--- config.mk ---
export PLATFORM = ihp-sg13g2
export DESIGN_NAME = glyph_pixel_serializer_flat
export DESIGN_NICKNAME = d
export VERILOG_FILES = /design/src/rtl/glyph_pixel_serializer_if.sv /design/src/rtl/glyph_pixel_serializer.sv /design/src/flat_wrapper.sv
export SDC_FILE = /design/constraint.sdc
export NUM_CORES = 1
export LEC_CHECK = 0
export ABC_AREA = 1
export BUFFER_PORTS_ARGS = -buffer_cell sg13g2_buf_2
export CAP_MARGIN = 0
export CORE_MARGIN = 20
export CORE_UTILIZATION = 50
export DETAILED_ROUTE_END_ITERATION = 6
export GPL_ROUTABILITY_DRIVEN = 0
export PLACE_DENSITY = 0.78
export SYNTH_ARGS = -nofsm -noshare
export SYNTH_HDL_FRONTEND = slang
export SYNTH_SLANG_ARGS = --single-unit
--- constraint.sdc ---
create_clock -name clk_i -period 1.1 [get_ports clk_i]
set_input_delay 0.165 -clock clk_i [delete_from_list [all_inputs] [get_ports clk_i]]
set_output_delay 0.165 -clock clk_i [all_outputs]
set_load 0.02 [all_outputs]
--- src/rtl/glyph_pixel_serializer_if.sv ---
// Purpose: bundles the character request, glyph ROM and pixel stream signals of the serializer.
// Latency: none, wiring only.
// Backpressure: char_vld/char_rdy on the request side, pixel_vld/pixel_rdy on the pixel side.
// Ports (serializer side = master):
//   char_vld/char_rdy, ascii[7:0], line_count[2:0] : character request
//   glyph_table_address[12:0], rom_read, rom_data[7:0] : glyph ROM access
//   pixel_vld/pixel_rdy, pixel, last_pixel             : serial pixel stream
interface glyph_pixel_serializer_if;
    logic        char_vld;
    logic        char_rdy;
    logic [7:0]  ascii;
    logic [2:0]  line_count;
    logic [12:0] glyph_table_address;
    logic        rom_read;
    logic [7:0]  rom_data;
    logic        pixel_vld;
    logic        pixel_rdy;
    logic        pixel;
    logic        last_pixel;

    modport master (
        input  char_vld, ascii, line_count, rom_data, pixel_rdy,
        output char_rdy, glyph_table_address, rom_read, pixel_vld, pixel, last_pixel
    );

    modport slave (
        output char_vld, ascii, line_count, rom_data, pixel_rdy,
        input  char_rdy, glyph_table_address, rom_read, pixel_vld, pixel, last_pixel
    );
endinterface

--- src/rtl/glyph_pixel_serializer.sv ---
// Purpose: fetches one glyph row word from ROM per character and streams it out one pixel per beat.
// Latency: handshake C0, rom_read C1, row captured end of C1+ROM_LATENCY, first pixel the cycle after.
// Backpressure: pixel held stable while pixel_rdy=0; char_rdy only in IDLE, so requests wait upstream.
// Ports: clk_i (rising edge), rst_i (synchronous, active-high), bus (glyph_pixel_serializer_if.master).
// Parameter ROM_LATENCY (1..3): cycles from rom_read high to rom_data valid.
// Macro GLYPH_PIXEL_DOUBLE_EN: when defined, each glyph bit is emitted twice (16 pixels per row).
module glyph_pixel_serializer #(
    parameter int ROM_LATENCY = 1
) (
    input  logic                     clk_i,
    input  logic                     rst_i,
    glyph_pixel_serializer_if.master bus
);

    typedef enum logic [1:0] {IDLE, FETCH, WAIT, SHIFT} state_t;

`ifdef GLYPH_PIXEL_DOUBLE_EN
    localparam int PIX_W = 4;
`else
    localparam int PIX_W = 3;
`endif
    // Pixel counter is all-ones on the final pixel of the row.
    localparam logic [PIX_W-1:0] PIX_LAST  = '1;
    localparam logic [1:0]       WAIT_LAST = 2'(ROM_LATENCY - 1);

    state_t             state_q, state_d;
    logic [12:0]        addr_q, addr_d;
    logic [7:0]         sreg_q, sreg_d;
    logic [1:0]         wait_cnt_q, wait_cnt_d;
    logic [PIX_W-1:0]   pix_cnt_q, pix_cnt_d;

    // Two glyph rows share a ROM word, so the lowest scan line bit does not address the ROM.
    logic unused_line_lsb;
    assign unused_line_lsb = bus.line_count[0];

    assign bus.glyph_table_address = addr_q;

    always_ff @(posedge clk_i) begin
        if (rst_i) begin
            state_q    <= IDLE;
            addr_q     <= '0;
            sreg_q     <= '0;
            wait_cnt_q <= '0;
            pix_cnt_q  <= '0;
        end else begin
            state_q    <= state_d;
            addr_q     <= addr_d;
            sreg_q     <= sreg_d;
            wait_cnt_q <= wait_cnt_d;
            pix_cnt_q  <= pix_cnt_d;
        end
    end

    always_comb begin
        state_d        = state_q;
        addr_d         = addr_q;
        sreg_d         = sreg_q;
        wait_cnt_d     = wait_cnt_q;
        pix_cnt_d      = pix_cnt_q;
        bus.char_rdy   = 1'b0;
        bus.rom_read   = 1'b0;
        bus.pixel_vld  = 1'b0;
        bus.pixel      = 1'b0;
        bus.last_pixel = 1'b0;

        case (state_q)
            IDLE: begin
                bus.char_rdy = 1'b1;
                if (bus.char_vld) begin
                    addr_d  = {3'b000, bus.ascii, 2'b00} + {11'b0, bus.line_count[2:1]};
                    state_d = FETCH;
                end
            end
            FETCH: begin
                bus.rom_read = 1'b1;
                wait_cnt_d   = '0;
                state_d      = WAIT;
            end
            WAIT: begin
                // rom_data is only trusted in the last wait cycle; anything earlier is ignored.
                if (wait_cnt_q == WAIT_LAST) begin
                    sreg_d    = bus.rom_data;
                    pix_cnt_d = '0;
                    state_d   = SHIFT;
                end else begin
                    wait_cnt_d = wait_cnt_q + 2'd1;
                end
            end
            SHIFT: begin
                bus.pixel_vld  = 1'b1;
                bus.pixel      = sreg_q[7];
                bus.last_pixel = (pix_cnt_q == PIX_LAST);
                if (bus.pixel_rdy) begin
                    pix_cnt_d = pix_cnt_q + 1'b1;
`ifdef GLYPH_PIXEL_DOUBLE_EN
                    // Advance to the next glyph bit only after its second copy is taken.
                    if (pix_cnt_q[0]) begin
                        sreg_d = {sreg_q[6:0], 1'b0};
                    end
`else
                    sreg_d = {sreg_q[6:0], 1'b0};
`endif
                    if (pix_cnt_q == PIX_LAST) begin
                        state_d = IDLE;
                    end
                end
            end
            default: state_d = IDLE;
        endcase
    end

endmodule

--- src/flat_wrapper.sv ---
// flat-port wrapper written by rule: the top's interface ports become plain ports
module glyph_pixel_serializer_flat 
#(
    parameter int ROM_LATENCY = 1
)
  (clk_i, rst_i, bus_char_vld, bus_ascii, bus_line_count, bus_rom_data, bus_pixel_rdy, bus_char_rdy, bus_glyph_table_address, bus_rom_read, bus_pixel_vld, bus_pixel, bus_last_pixel);
  glyph_pixel_serializer_if bus_i ();
  input  logic clk_i;
  input  logic rst_i;
  input wire logic [$bits(bus_i.char_vld)-1:0] bus_char_vld;
  input wire logic [$bits(bus_i.ascii)-1:0] bus_ascii;
  input wire logic [$bits(bus_i.line_count)-1:0] bus_line_count;
  input wire logic [$bits(bus_i.rom_data)-1:0] bus_rom_data;
  input wire logic [$bits(bus_i.pixel_rdy)-1:0] bus_pixel_rdy;
  output wire logic [$bits(bus_i.char_rdy)-1:0] bus_char_rdy;
  output wire logic [$bits(bus_i.glyph_table_address)-1:0] bus_glyph_table_address;
  output wire logic [$bits(bus_i.rom_read)-1:0] bus_rom_read;
  output wire logic [$bits(bus_i.pixel_vld)-1:0] bus_pixel_vld;
  output wire logic [$bits(bus_i.pixel)-1:0] bus_pixel;
  output wire logic [$bits(bus_i.last_pixel)-1:0] bus_last_pixel;
  assign bus_i.char_vld = bus_char_vld;
  assign bus_i.ascii = bus_ascii;
  assign bus_i.line_count = bus_line_count;
  assign bus_i.rom_data = bus_rom_data;
  assign bus_i.pixel_rdy = bus_pixel_rdy;
  assign bus_char_rdy = bus_i.char_rdy;
  assign bus_glyph_table_address = bus_i.glyph_table_address;
  assign bus_rom_read = bus_i.rom_read;
  assign bus_pixel_vld = bus_i.pixel_vld;
  assign bus_pixel = bus_i.pixel;
  assign bus_last_pixel = bus_i.last_pixel;
  glyph_pixel_serializer #(.ROM_LATENCY(ROM_LATENCY)) u_core (.clk_i(clk_i), .rst_i(rst_i), .bus(bus_i));
endmodule
== After elaboration in Yosys (flattened, before gate mapping) ==
Cells that the tools add are included.

* Add/sub/neg operators: 3
* Equality and inequality tests: 9
* Mux-type cells: 18
* Reductions and logical operators: 8

{| class="wikitable"
|+ Operator list
! kind !! count
|-
| two-way mux 8 bit || 2
|-
| case mux 8 bit (2 select lines) || 1
|-
| adder 10 x 2 -> 11 bit || 1
|-
| two-way mux 2 bit || 5
|-
| case mux 2 bit (4 select lines) || 1
|-
| two-way mux 3 bit || 2
|-
| inequality test 2 bit (second input constant) || 3
|-
| case mux 3 bit (2 select lines) || 1
|-
| two-way mux 1 bit || 5
|-
| == test 2 bit (second input constant) || 2
|-
| zero test 2 bit || 2
|-
| inequality test 2 x 1 -> 1 bit (second input constant) || 2
|-
| case mux 2 bit (2 select lines) || 1
|-
| AND reduction 2 bit || 2
|-
| AND reduction 4 bit || 1
|-
| nonzero test 2 bit || 2
|-
| adder 3 x 1 -> 3 bit (second input constant) || 1
|-
| == test 3 bit (second input constant) || 1
|-
| AND reduction 3 bit || 1
|-
| adder 2 x 1 -> 2 bit (second input constant) || 1
|-
| == test 2 x 1 -> 1 bit (second input constant) || 1
|}

* Bits in registers: 28
* Bits of input ports: 23
* Output and inout port bits: 18
* Word-level logic and storage cells: 43

== Depth between registers and ports, before layout ==
Gate-level depths: netlist (run 1).

* Depth after elaboration: 4
* Gate-level depth with buffers: 7
* Gate-level depth less buffers: 7

== Least setup slack after synthesis (run 1) ==
No wires, ideal clock.

* Path type: register to register
* Start point: reg u_core.state_q[1]
* End point: reg u_core.addr_q[0], in the netlist u_core.bus.glyph_table_address[0]
* Library setup time: 126 ps
* Arrival time: 757 ps
* Data required time: 974 ps
* Setup slack: 217 ps
* Cell stages (with the launch flop): 6
* Path buffers: 1
* Clock period less this slack: 883 ps
* Cells stage by stage: dfrbpq_1 nor2_1 nand2_1 buf_2 o21ai_1 a21oi_1

* Word-level cells in the longest chain between the ends: 2

{| class="wikitable"
|+ Ends and longest elaborated chain
! element !! RTL line !! RTL
|-
| start: declaration || glyph_pixel_serializer.sv:26 || <nowiki>state_t state_q, state_d;</nowiki>
|-
| start signal: assignment || glyph_pixel_serializer.sv:46 || <nowiki>state_q <= state_d;</nowiki>
|-
| zero test 2 bit || glyph_pixel_serializer.sv:66 || <nowiki>case (state_q)</nowiki>
|-
| AND reduction 2 bit (no line) || -- ||
|-
| end signal: assignment || glyph_pixel_serializer.sv:47 || <nowiki>addr_q <= addr_d;</nowiki>
|-
| end: declaration || glyph_pixel_serializer.sv:27 || <nowiki>logic [12:0] addr_q, addr_d;</nowiki>
|}

No other way between the ends.
A chain may end at the register's enable or synchronous reset.

== Final worst setup path (run 1) ==
* Start point: reg u_core.state_q[1]
* End point: reg u_core.sreg_q[4]

* Word-level cells in the longest chain between the ends: 3
* Elaborated cells on any way between the ends: 7
* Classes of those cells: eq/ne (4); mux (1); reduce/logical (2)

{| class="wikitable"
|+ Ends and longest elaborated chain
! element !! RTL line !! RTL
|-
| == test 2 bit || glyph_pixel_serializer.sv:66 ||
|-
| inequality test 2 x 1 -> 1 bit (no line) (tied with other cells) || -- ||
|-
| AND reduction 3 bit (no line) || -- ||
|-
| end signal: assignment || glyph_pixel_serializer.sv:48 || <nowiki>sreg_q <= sreg_d;</nowiki>
|-
| end: declaration || glyph_pixel_serializer.sv:28 || <nowiki>logic [7:0] sreg_q, sreg_d;</nowiki>
|}

Several ways; a longest one is shown, not always the timed one.

==> metrics, run 1 <==
Via Count 1215; Yosys top cell by area dfrbpq_1; Max FO, Critical Path 7; kind of critical path reg -> reg; max_slew headroom between 90% and 100%; min cycle time layout 0.999 ns; fin crit share 90.8%; global-route wire length before repair 7290 µm; post-route insts no fill 248; number of I/O pins 41; internal power 1.60 mW; DRC errors left 0; final core occ 68.3%; setup TNS 0 ns; largest net degree at the start of global routing 9; delay of the slowest cell on the worst path 0.21 ns; switching share of power 22.4%; initial antenna violation count 0; GRT Total Usage between 5 and 6%; fmax 1000 MHz; placed insts 236; GRT Residual Overflow 0; die footprint about 12000 µm²; Warnings, synthesis 1; Top Layer Used Metal4; crit path DAT 1.09 ns; die height 110 µm; width of the die 110 µm; routed wl Metal3 1830 µm; post-synth top area share 50.6%; final setup fails 0; Cells after Synth 174; fin nets between 200 and 300; Port Buffer Count 36; drt wl/cell 18.7 µm; class of the worst hold path in -> reg; dpl hpwl 3720 µm; total power just over 2 mW; H-tree levels 2; ys flop type dfrbpq_1; CP endpoint u_core.sreg_q[4]; worst slew pin tran just over 0.2 ns; area growth from synthesis to layout 25.4%; via/cell ratio slightly below 5; drt total wl 4630 µm; Cell Rows 17; required time of the critical path around 1.2 ns; CTS root buffer buf_2; P per Cell Area roughly 680 nW/µm²; status complete, no violations; CP startpoint u_core.state_q[1]; Seq/Total Area, Yosys 50.6%; Clock Latency Late Sink between 0.2 and 0.25 ns; VDD IR-drop max about 3400 µV; FF+latch count, synth 25; Leak 101 nW; post-detailed-route count of antenna-violating nets 0; top cells by area, synth dfrbpq_1, nand2_1, o21ai_1; CTS tree built; hold_ws 0.0904 ns; Commonest cells post-synth inv_1, nand2_1, dfrbpq_1, nor2_1, o21ai_1; CTS clk-pin slew, worst paths approximately 0.080 ns; Yosys cell types 20; worst path cell trace buf_2 -> nand3_1 -> buf_2 -> nand3_1 -> nand2_1 -> nor2_1; TritonRoute pass-1 iters 4; P_sw 461 µW; clock skew between 0.007 and 0.008 ns; unrepaired setup endpoints after global routing no; # diodes 0; MaxCap Viol Count 0; Reg2Reg Launch Point u_core.state_q[1]; share of layout cells above drive strength 1 about a quarter; Sequential Power Share 66.9%; Clock power frac 14.2%; combinational power share a little under a fifth; crit-path leading delay family simple AND/OR/NAND/NOR gates; WL Metal4 40 µm; vias in the first global route 1163; Buf+Inv Stages, Crit Path 2; Crit-path slowest cell dfrbpq_2; Slew Limit Fails 0; drt initial violations 68; # clock sinks 25; Cell Area, Synth 2420 µm²; max-fanout violation count 0; Synth Area per Inst 13.9 µm²; # fillers approximately 240; R2R Setup Slk about 0.10 ns; total CTS buffers 5; Crit path depth 6; Taps Inserted 0; wl on Metal2 2760 µm; core box area 4440 µm²; initial cell density of the core 54.5%; R2R depth 6; final hold viol count 0; Critical Path Sink Type flip-flop; reg2reg end u_core.sreg_q[4]; crit start category flip-flop; CTS Buffer Depth 2
## per-stage QoR
step           instance area [µm²]  setup WS (ns)
2_1_floorplan                 2610          0.217
3_3_place_gp                  2920          0.159
3_5_place_dp                  2920          0.125
4_1_cts                       3000         0.0442
5_1_grt                       3040         0.0123
6_report                      3040          0.101
## sequential cells by signal, summed over array words and instances, names as in the netlist
| register | count |
|---|---|
| u_core.pix_cnt_q | 3 |
| u_core.state_q | 2 |
| u_core.bus.glyph_table_address | 10 |
| u_core.sreg_q | 8 |
| u_core.wait_cnt_q | 2 |
## layer usage
layer,global-route usage [%],up-vias
Metal1,-,680
Metal2,15.5,517
Metal3,7.65,18
Metal4,0,0
Metal5,0,-
## cell usage in the layout, fill, tap and decap left out
cell type,netlist,routed
a21oi_1,17,17
buf_1,6,7
buf_2,2,46
buf_8,1,1
dfrbpq_1,25,23
dfrbpq_2,0,2
inv_1,26,29
inv_4,2,2
nand2_1,26,26
nand2_2,3,3
nand2b_1,1,1
nand3_1,12,12
nand3b_1,1,1
nor2_1,22,22
nor2_2,3,3
nor2b_1,3,3
nor3_1,2,2
nor3_2,1,1
o21ai_1,19,19
tiehi,1,25
tielo,1,3
## logic make-up after synthesis
group	count (synthesis)	share of synthesized area [%]
simple gates	74	25.0
buf+inv	37	10.3
compound gates	36	13.5
flops	25	50.6
other cells	2	0.600
## power by group through the flow
| stage | clock network (mW) | registers [mW] | logic [mW] |
|---|---|---|---|
| final | 0.293 | 1.38 | 0.390 |
| after detailed placement | 0 | 1.41 | 0.362 |
| after global placement | 0 | 1.41 | 0.348 |
| after CTS | 0.305 | 1.39 | 0.366 |
| after floorplan | 0 | 1.43 | 0.217 |
| after global routing | 0.341 | 1.38 | 0.436 |
## layout make-up
cell class | instances | area, µm² | share of cell area [%]
repair buffers | 49 | 446 | 14.7
flip-flops and latches | 25 | 1230 | 40.5
clock buffers | 5 | 45.4 | 1.49
clock inverters | 3 | 16.3 | 0.538
multi-input cells | 110 | 933 | 30.7
inverters | 28 | 163 | 5.38
tie cells | 28 | 203 | 6.69
## how the worst min path moves through the flow
stage	startpoint	to	slack (ns)	depth (start not counted)
2_1_floorplan	rst_i	u_core.pix_cnt_q[1]	0.22	1
4_1_cts	rst_i	u_core.wait_cnt_q[1]	0.08	2
3_3_place_gp	u_core.bus.glyph_table_address[8]	u_core.bus.glyph_table_address[8]	0.27	2
3_5_place_dp	u_core.bus.glyph_table_address[7]	u_core.bus.glyph_table_address[7]	0.28	2
6_report	rst_i	u_core.wait_cnt_q[1]	0.09	2
5_1_grt	rst_i	u_core.wait_cnt_q[1]	0.07	2
## repair_timing
action / in CTS / in global routing
gates cloned: 0 / 0
endpoints found under the setup margin: 1 / 3
pin swaps: 1 / 0
hold buffers: 0 / 0
setup buffers: 2 / 2
gates resized for setup: 2 / 1
Note: power is estimated with default switching activity, not from simulation.
==> run 2: changes to the inputs <==
==> constraint.sdc (replaced) <==
create_clock -name clk_i -period 1.1 [get_ports clk_i]
set_input_delay 0.165 -clock clk_i [delete_from_list [all_inputs] [get_ports clk_i]]
set_output_delay 0.165 -clock clk_i [all_outputs]
set_load 0.05 [all_outputs]
==> metrics, run 2 (same netlist as run 1, synthesis figures left out) <==
status complete, no violations; CP endpoint bus_pixel; width of the die ~110 µm; required time of the critical path 0.94 ns; Port Buffer Count 36; crit start category flip-flop; drt initial violations between 50 and 60; area growth from synthesis to layout 27.6%; Clock Latency Late Sink between 0.2 and 0.25 ns; GRT Residual Overflow 0; crit path DAT around 0.81 ns; share of layout cells above drive strength 1 between 20% and 30%; worst slew pin tran between 0.15 and 0.2 ns; dpl hpwl 3690 µm; Slew Limit Fails 0; hold_ws 0.0939 ns; Setup WS post-layout 0.120 ns; Via Count 1241; post-detailed-route count of antenna-violating nets 0; Reg2Reg Launch Point u_core.state_q[0]; Crit-path slowest cell dfrbpq_2; CTS clk-pin slew, worst paths 0.08 ns; placed instance area 2950 µm²; dpl ws 0.0799 ns; class of the worst hold path in -> reg; # clock sinks 25; Max FO, Critical Path 8; vias in the first global route 1246; max-fanout violation count 0; fin nets between 200 and 300; number of I/O pins 41; core box area 4440 µm²; MaxCap Viol Count 0; max_slew headroom between 90% and 100%; fin crit share 89.1%; final setup fails 0; commonest cells after routing, fill and taps aside buf_2, inv_1, nand2_1; Buf+Inv Stages, Crit Path 2; Leak a little under 100 nW; Critical Path Sink Type output pin; # diodes 0; setup TNS 0 ns; hold buffer count at CTS 0; final hold viol count 0; H-tree levels 2; die footprint 12000 µm²; VDD IR-drop max 7210 µV; CP startpoint u_core.state_q[0]; reg2reg end u_core.bus.glyph_table_address[0]; P per Cell Area ~700 nW/µm²; unrepaired setup endpoints after global routing no; # fillers 242; min cycle time layout approximately 0.98 ns; largest net degree at the start of global routing 9; Cell Rows 17; Taps Inserted 0; most common cell after layout, fill and taps aside buf_2; via/cell ratio roughly 5; GRT Total Usage 5.45%; kind of critical path reg -> out; TritonRoute pass-1 iters 4; fmax between 1000 and 1500 MHz; worst path cell trace nand2_2 -> buf_4 -> nor2_2 -> buf_8; total CTS buffers 5; global-route wire length before repair approximately 7400 µm; crit-path leading delay family flip-flops; drt total wl 4600 µm; initial antenna violation count 0; drt wl/cell 18.5 µm; CTS tree built; total power 2.17 mW; clock skew roughly 0.0084 ns; die height 110 µm; Crit path depth 4; CTS Buffer Depth 2; Hold Startpoint rst_i; final instance area 3090 µm²; R2R Setup Slk 0.13 ns; delay of the slowest cell on the worst path approximately 0.22 ns; number of flip-flops in the largest register 10; DRC errors left 0; R2R depth 6; initial cell density of the core 54.5%; CTS root buffer buf_2
==> run 2: changes by cell type in the layout (fill, tap and decap cells not counted) <==
| cell | change |
|---|---|
| nor2_1 | -3 |
| buf_4 | +3 |
| buf_8 | +1 |
| buf_1 | -1 |
| buf_2 | -2 |
| nor2_2 | +3 |
==> run 2: worst min-delay path by stage <==
stage / to / slack [ns] / depth (start not counted)
detailed placement: u_core.bus.glyph_table_address[1] / 0.28 / 2
global route: u_core.wait_cnt_q[1] / 0.06 / 2
CTS: u_core.wait_cnt_q[1] / 0.09 / 2
global placement: u_core.bus.glyph_table_address[3] / 0.27 / 2
floorplan: u_core.pix_cnt_q[1] / 0.22 / 1
finish: u_core.wait_cnt_q[1] / 0.09 / 2
==> run 2: routing by layer <==
layer | up-vias | GRT usage, % | wire length, µm | share of wire [%]
Metal1 | 682 | - | - | -
Metal2 | 535 | 14.1 | 2640 | 57
Metal3 | 24 | 8.42 | 1860 | 40
Metal4 | 0 | 0 | 99 | 2.2
Metal5 | - | 0 | 0 | 0
==> run 2: power by group <==
part	internal, mW	switching (mW)
registers	1.35	0.0258
logic	0.160	0.320
clock network	0.100	0.207
total	1.61	0.552
==> run 2: repair_timing <==
| item | CTS | global route |
|---|---|---|
| setup endpoints to repair | 1 | 8 |
| setup buffers | 2 | 2 |
| pin swaps | 0 | 1 |
| resized for setup | 3 | 5 |
==> run 2: final cells by class <==
| cell class | instances | area [µm²] | area share (%) |
|---|---|---|---|
| repair buffers | 50 | 488 | 15.8 |
| inverters | 28 | 163 | 5.29 |
| tie cells | 28 | 203 | 6.58 |
| multi-input cells | 110 | 943 | 30.6 |
| clock inverters | 3 | 16.3 | 0.529 |
| clock buffers | 5 | 45.4 | 1.47 |
| flip-flops and latches | 25 | 1230 | 39.8 |
==> run 2: worst reg2reg max path: stages (launching register included) <==
cell and delay [ns]:
dfrbpq_2 0.21, buf_2 0.10, nor2_2 0.07, nand2_1 0.17, buf_4 0.15, o21ai_1 0.10
a21oi_1 0.05
==> run 2: stage by stage <==
step | std cells | utilization (%)
after floorplan | 200 | -
after global placement | 237 | 66.5
after detailed placement | 237 | 66.5
after CTS | 247 | 68.5
after global routing | 249 | 69.5
final | 249 | 69.5
==> run 3: changes to the inputs <==
--- a/config.mk
+++ b/config.mk
@@ -7,8 +7,7 @@
 export LEC_CHECK = 0
 export ABC_AREA = 1
 export BUFFER_PORTS_ARGS = -buffer_cell sg13g2_buf_2
-export CAP_MARGIN = 0
-export CORE_MARGIN = 20
+export CAP_MARGIN = 20
 export CORE_UTILIZATION = 50
 export DETAILED_ROUTE_END_ITERATION = 6
 export GPL_ROUTABILITY_DRIVEN = 0
==> metrics, run 3 (same netlist as run 1, synthesis figures left out) <==
Slew Limit Fails 0; most common cell after layout, fill and taps aside buf_2; footprint of the multi-input gates roughly 940 µm²; Max FO, Critical Path 7; Taps Inserted 0; die footprint 10900 µm²; placed instance area 2950 µm²; max-fanout violation count 0; MaxCap Viol Count 0; # clock sinks 25; number of flip-flops in the largest register 10; area growth from synthesis to layout 26.8%; kind of critical path reg -> out; drt initial violations 67; fin nets 273; hold buffer count at CTS 0; Clock Latency Late Sink 0.20 ns; drt total wl 4390 µm; fmax 1000 MHz; Cell Rows 18; TritonRoute pass-1 iters 4; via/cell ratio 4.75; total CTS buffers 5; CTS tree built; crit path DAT 0.83 ns; drt wl/cell around 17 µm; Leak 112 nW; vias in the first global route between 1k and 1.5k; delay of the slowest cell on the worst path 0.22 ns; dpl hpwl 3570 µm; final instance area around 3000 µm²; share of layout cells above drive strength 1 22.7%; clock skew just under 0.007 ns; post-detailed-route count of antenna-violating nets 0; width of the die ~100 µm; largest net degree at the start of global routing 9; Crit-path slowest cell dfrbpq_2; final setup fails 0; dpl ws 0.151 ns; cell mode on critical path buf_4; unrepaired setup endpoints after global routing no; # fillers 274; hold depth 2; placed insts 240; total power 2.14 mW; CTS Buffer Depth 2; crit-path leading delay family buffers and inverters; P per Cell Area 698 nW/µm²; die height 105 µm; max_slew headroom 93.9%; initial antenna violation count 0; DRC errors left 0; Port Buffer Count 36; core box area 4700 µm²; setup TNS 0 ns; commonest cells after routing, fill and taps aside buf_2, inv_1, nand2_1; fin crit share 90.9%; Setup WS post-layout 0.101 ns; Crit path depth 4; initial cell density of the core 51.5%; # diodes 0; number of I/O pins 41; R2R depth 8; VDD IR-drop max 8990 µV; Via Count around 1.2k; status complete, no violations; CTS clk-pin slew, worst paths ~0.070 ns; final hold viol count 0; post-route insts no fill 251; Reg area 1230 µm²; H-tree levels 2; Critical Path Sink Type output pin; global-route wire length before repair 6900 µm; worst slew pin tran 0.152 ns; class of the worst hold path in -> reg; required time of the critical path 0.94 ns; GRT Residual Overflow 0; crit start category flip-flop; min cycle time layout 0.999 ns; Buf+Inv Stages, Crit Path 2; CTS root buffer buf_2; GRT Total Usage under 10%; worst path cell trace nand2_2 -> buf_4 -> nor2_1 -> buf_4
==> run 3: timing repair <==
| item | in CTS | in global routing |
|---|---|---|
| setup endpoints to repair | 1 | 1 |
| gates resized for setup | 4 | 5 |
| endpoints found under the hold margin | 0 | 0 |
| setup buffers | 0 | 3 |
==> run 3: metal layers <==
| metal | vias up | track usage (%) | wire, µm |
|---|---|---|---|
| Metal5 | - | 0 | 0 |
| Metal4 | 0 | 0 | 52 |
| Metal3 | 11 | 8.32 | 1710 |
| Metal2 | 493 | 16.2 | 2630 |
| Metal1 | 687 | - | - |
==> run 3: power breakdown <==
group | total, mW | internal, mW | switching, mW
logic | 0.473 | 0.156 | 0.317
registers | 1.38 | 1.36 | 0.0270
clock network | 0.286 | 0.0995 | 0.187
==> run 3: worst paths after layout <==
path                                                        start  slack (ns)                                 to
worst max register to register                  u_core.state_q[1]        0.14                   u_core.sreg_q[1]
worst min-delay path                                        rst_i        0.10               u_core.wait_cnt_q[1]
worst max-delay path                            u_core.state_q[0]        0.10                          bus_pixel
worst min register to register  u_core.bus.glyph_table_address[8]        0.30  u_core.bus.glyph_table_address[8]
==> run 3: area by class of cell <==
cell class | instances | area share, %
clock buffer | 5 | 1.48
inverter | 28 | 5.32
multi-input combinational | 110 | 30.6
clock inverter | 3 | 0.532
tie | 28 | 6.62
sequential | 25 | 40.0
timing repair buffer | 52 | 15.4
==> run 3: metrics by stage <==
| stage | hold WS (ns) | util, % |
|---|---|---|
| 5_1_grt | 0.0773 | 65.3 |
| 3_3_place_gp | 0.275 | 62.7 |
| 4_1_cts | 0.0911 | 64.2 |
| 2_1_floorplan | 0.218 | - |
| 6_report | 0.101 | 65.3 |
| 3_5_place_dp | 0.278 | 62.7 |
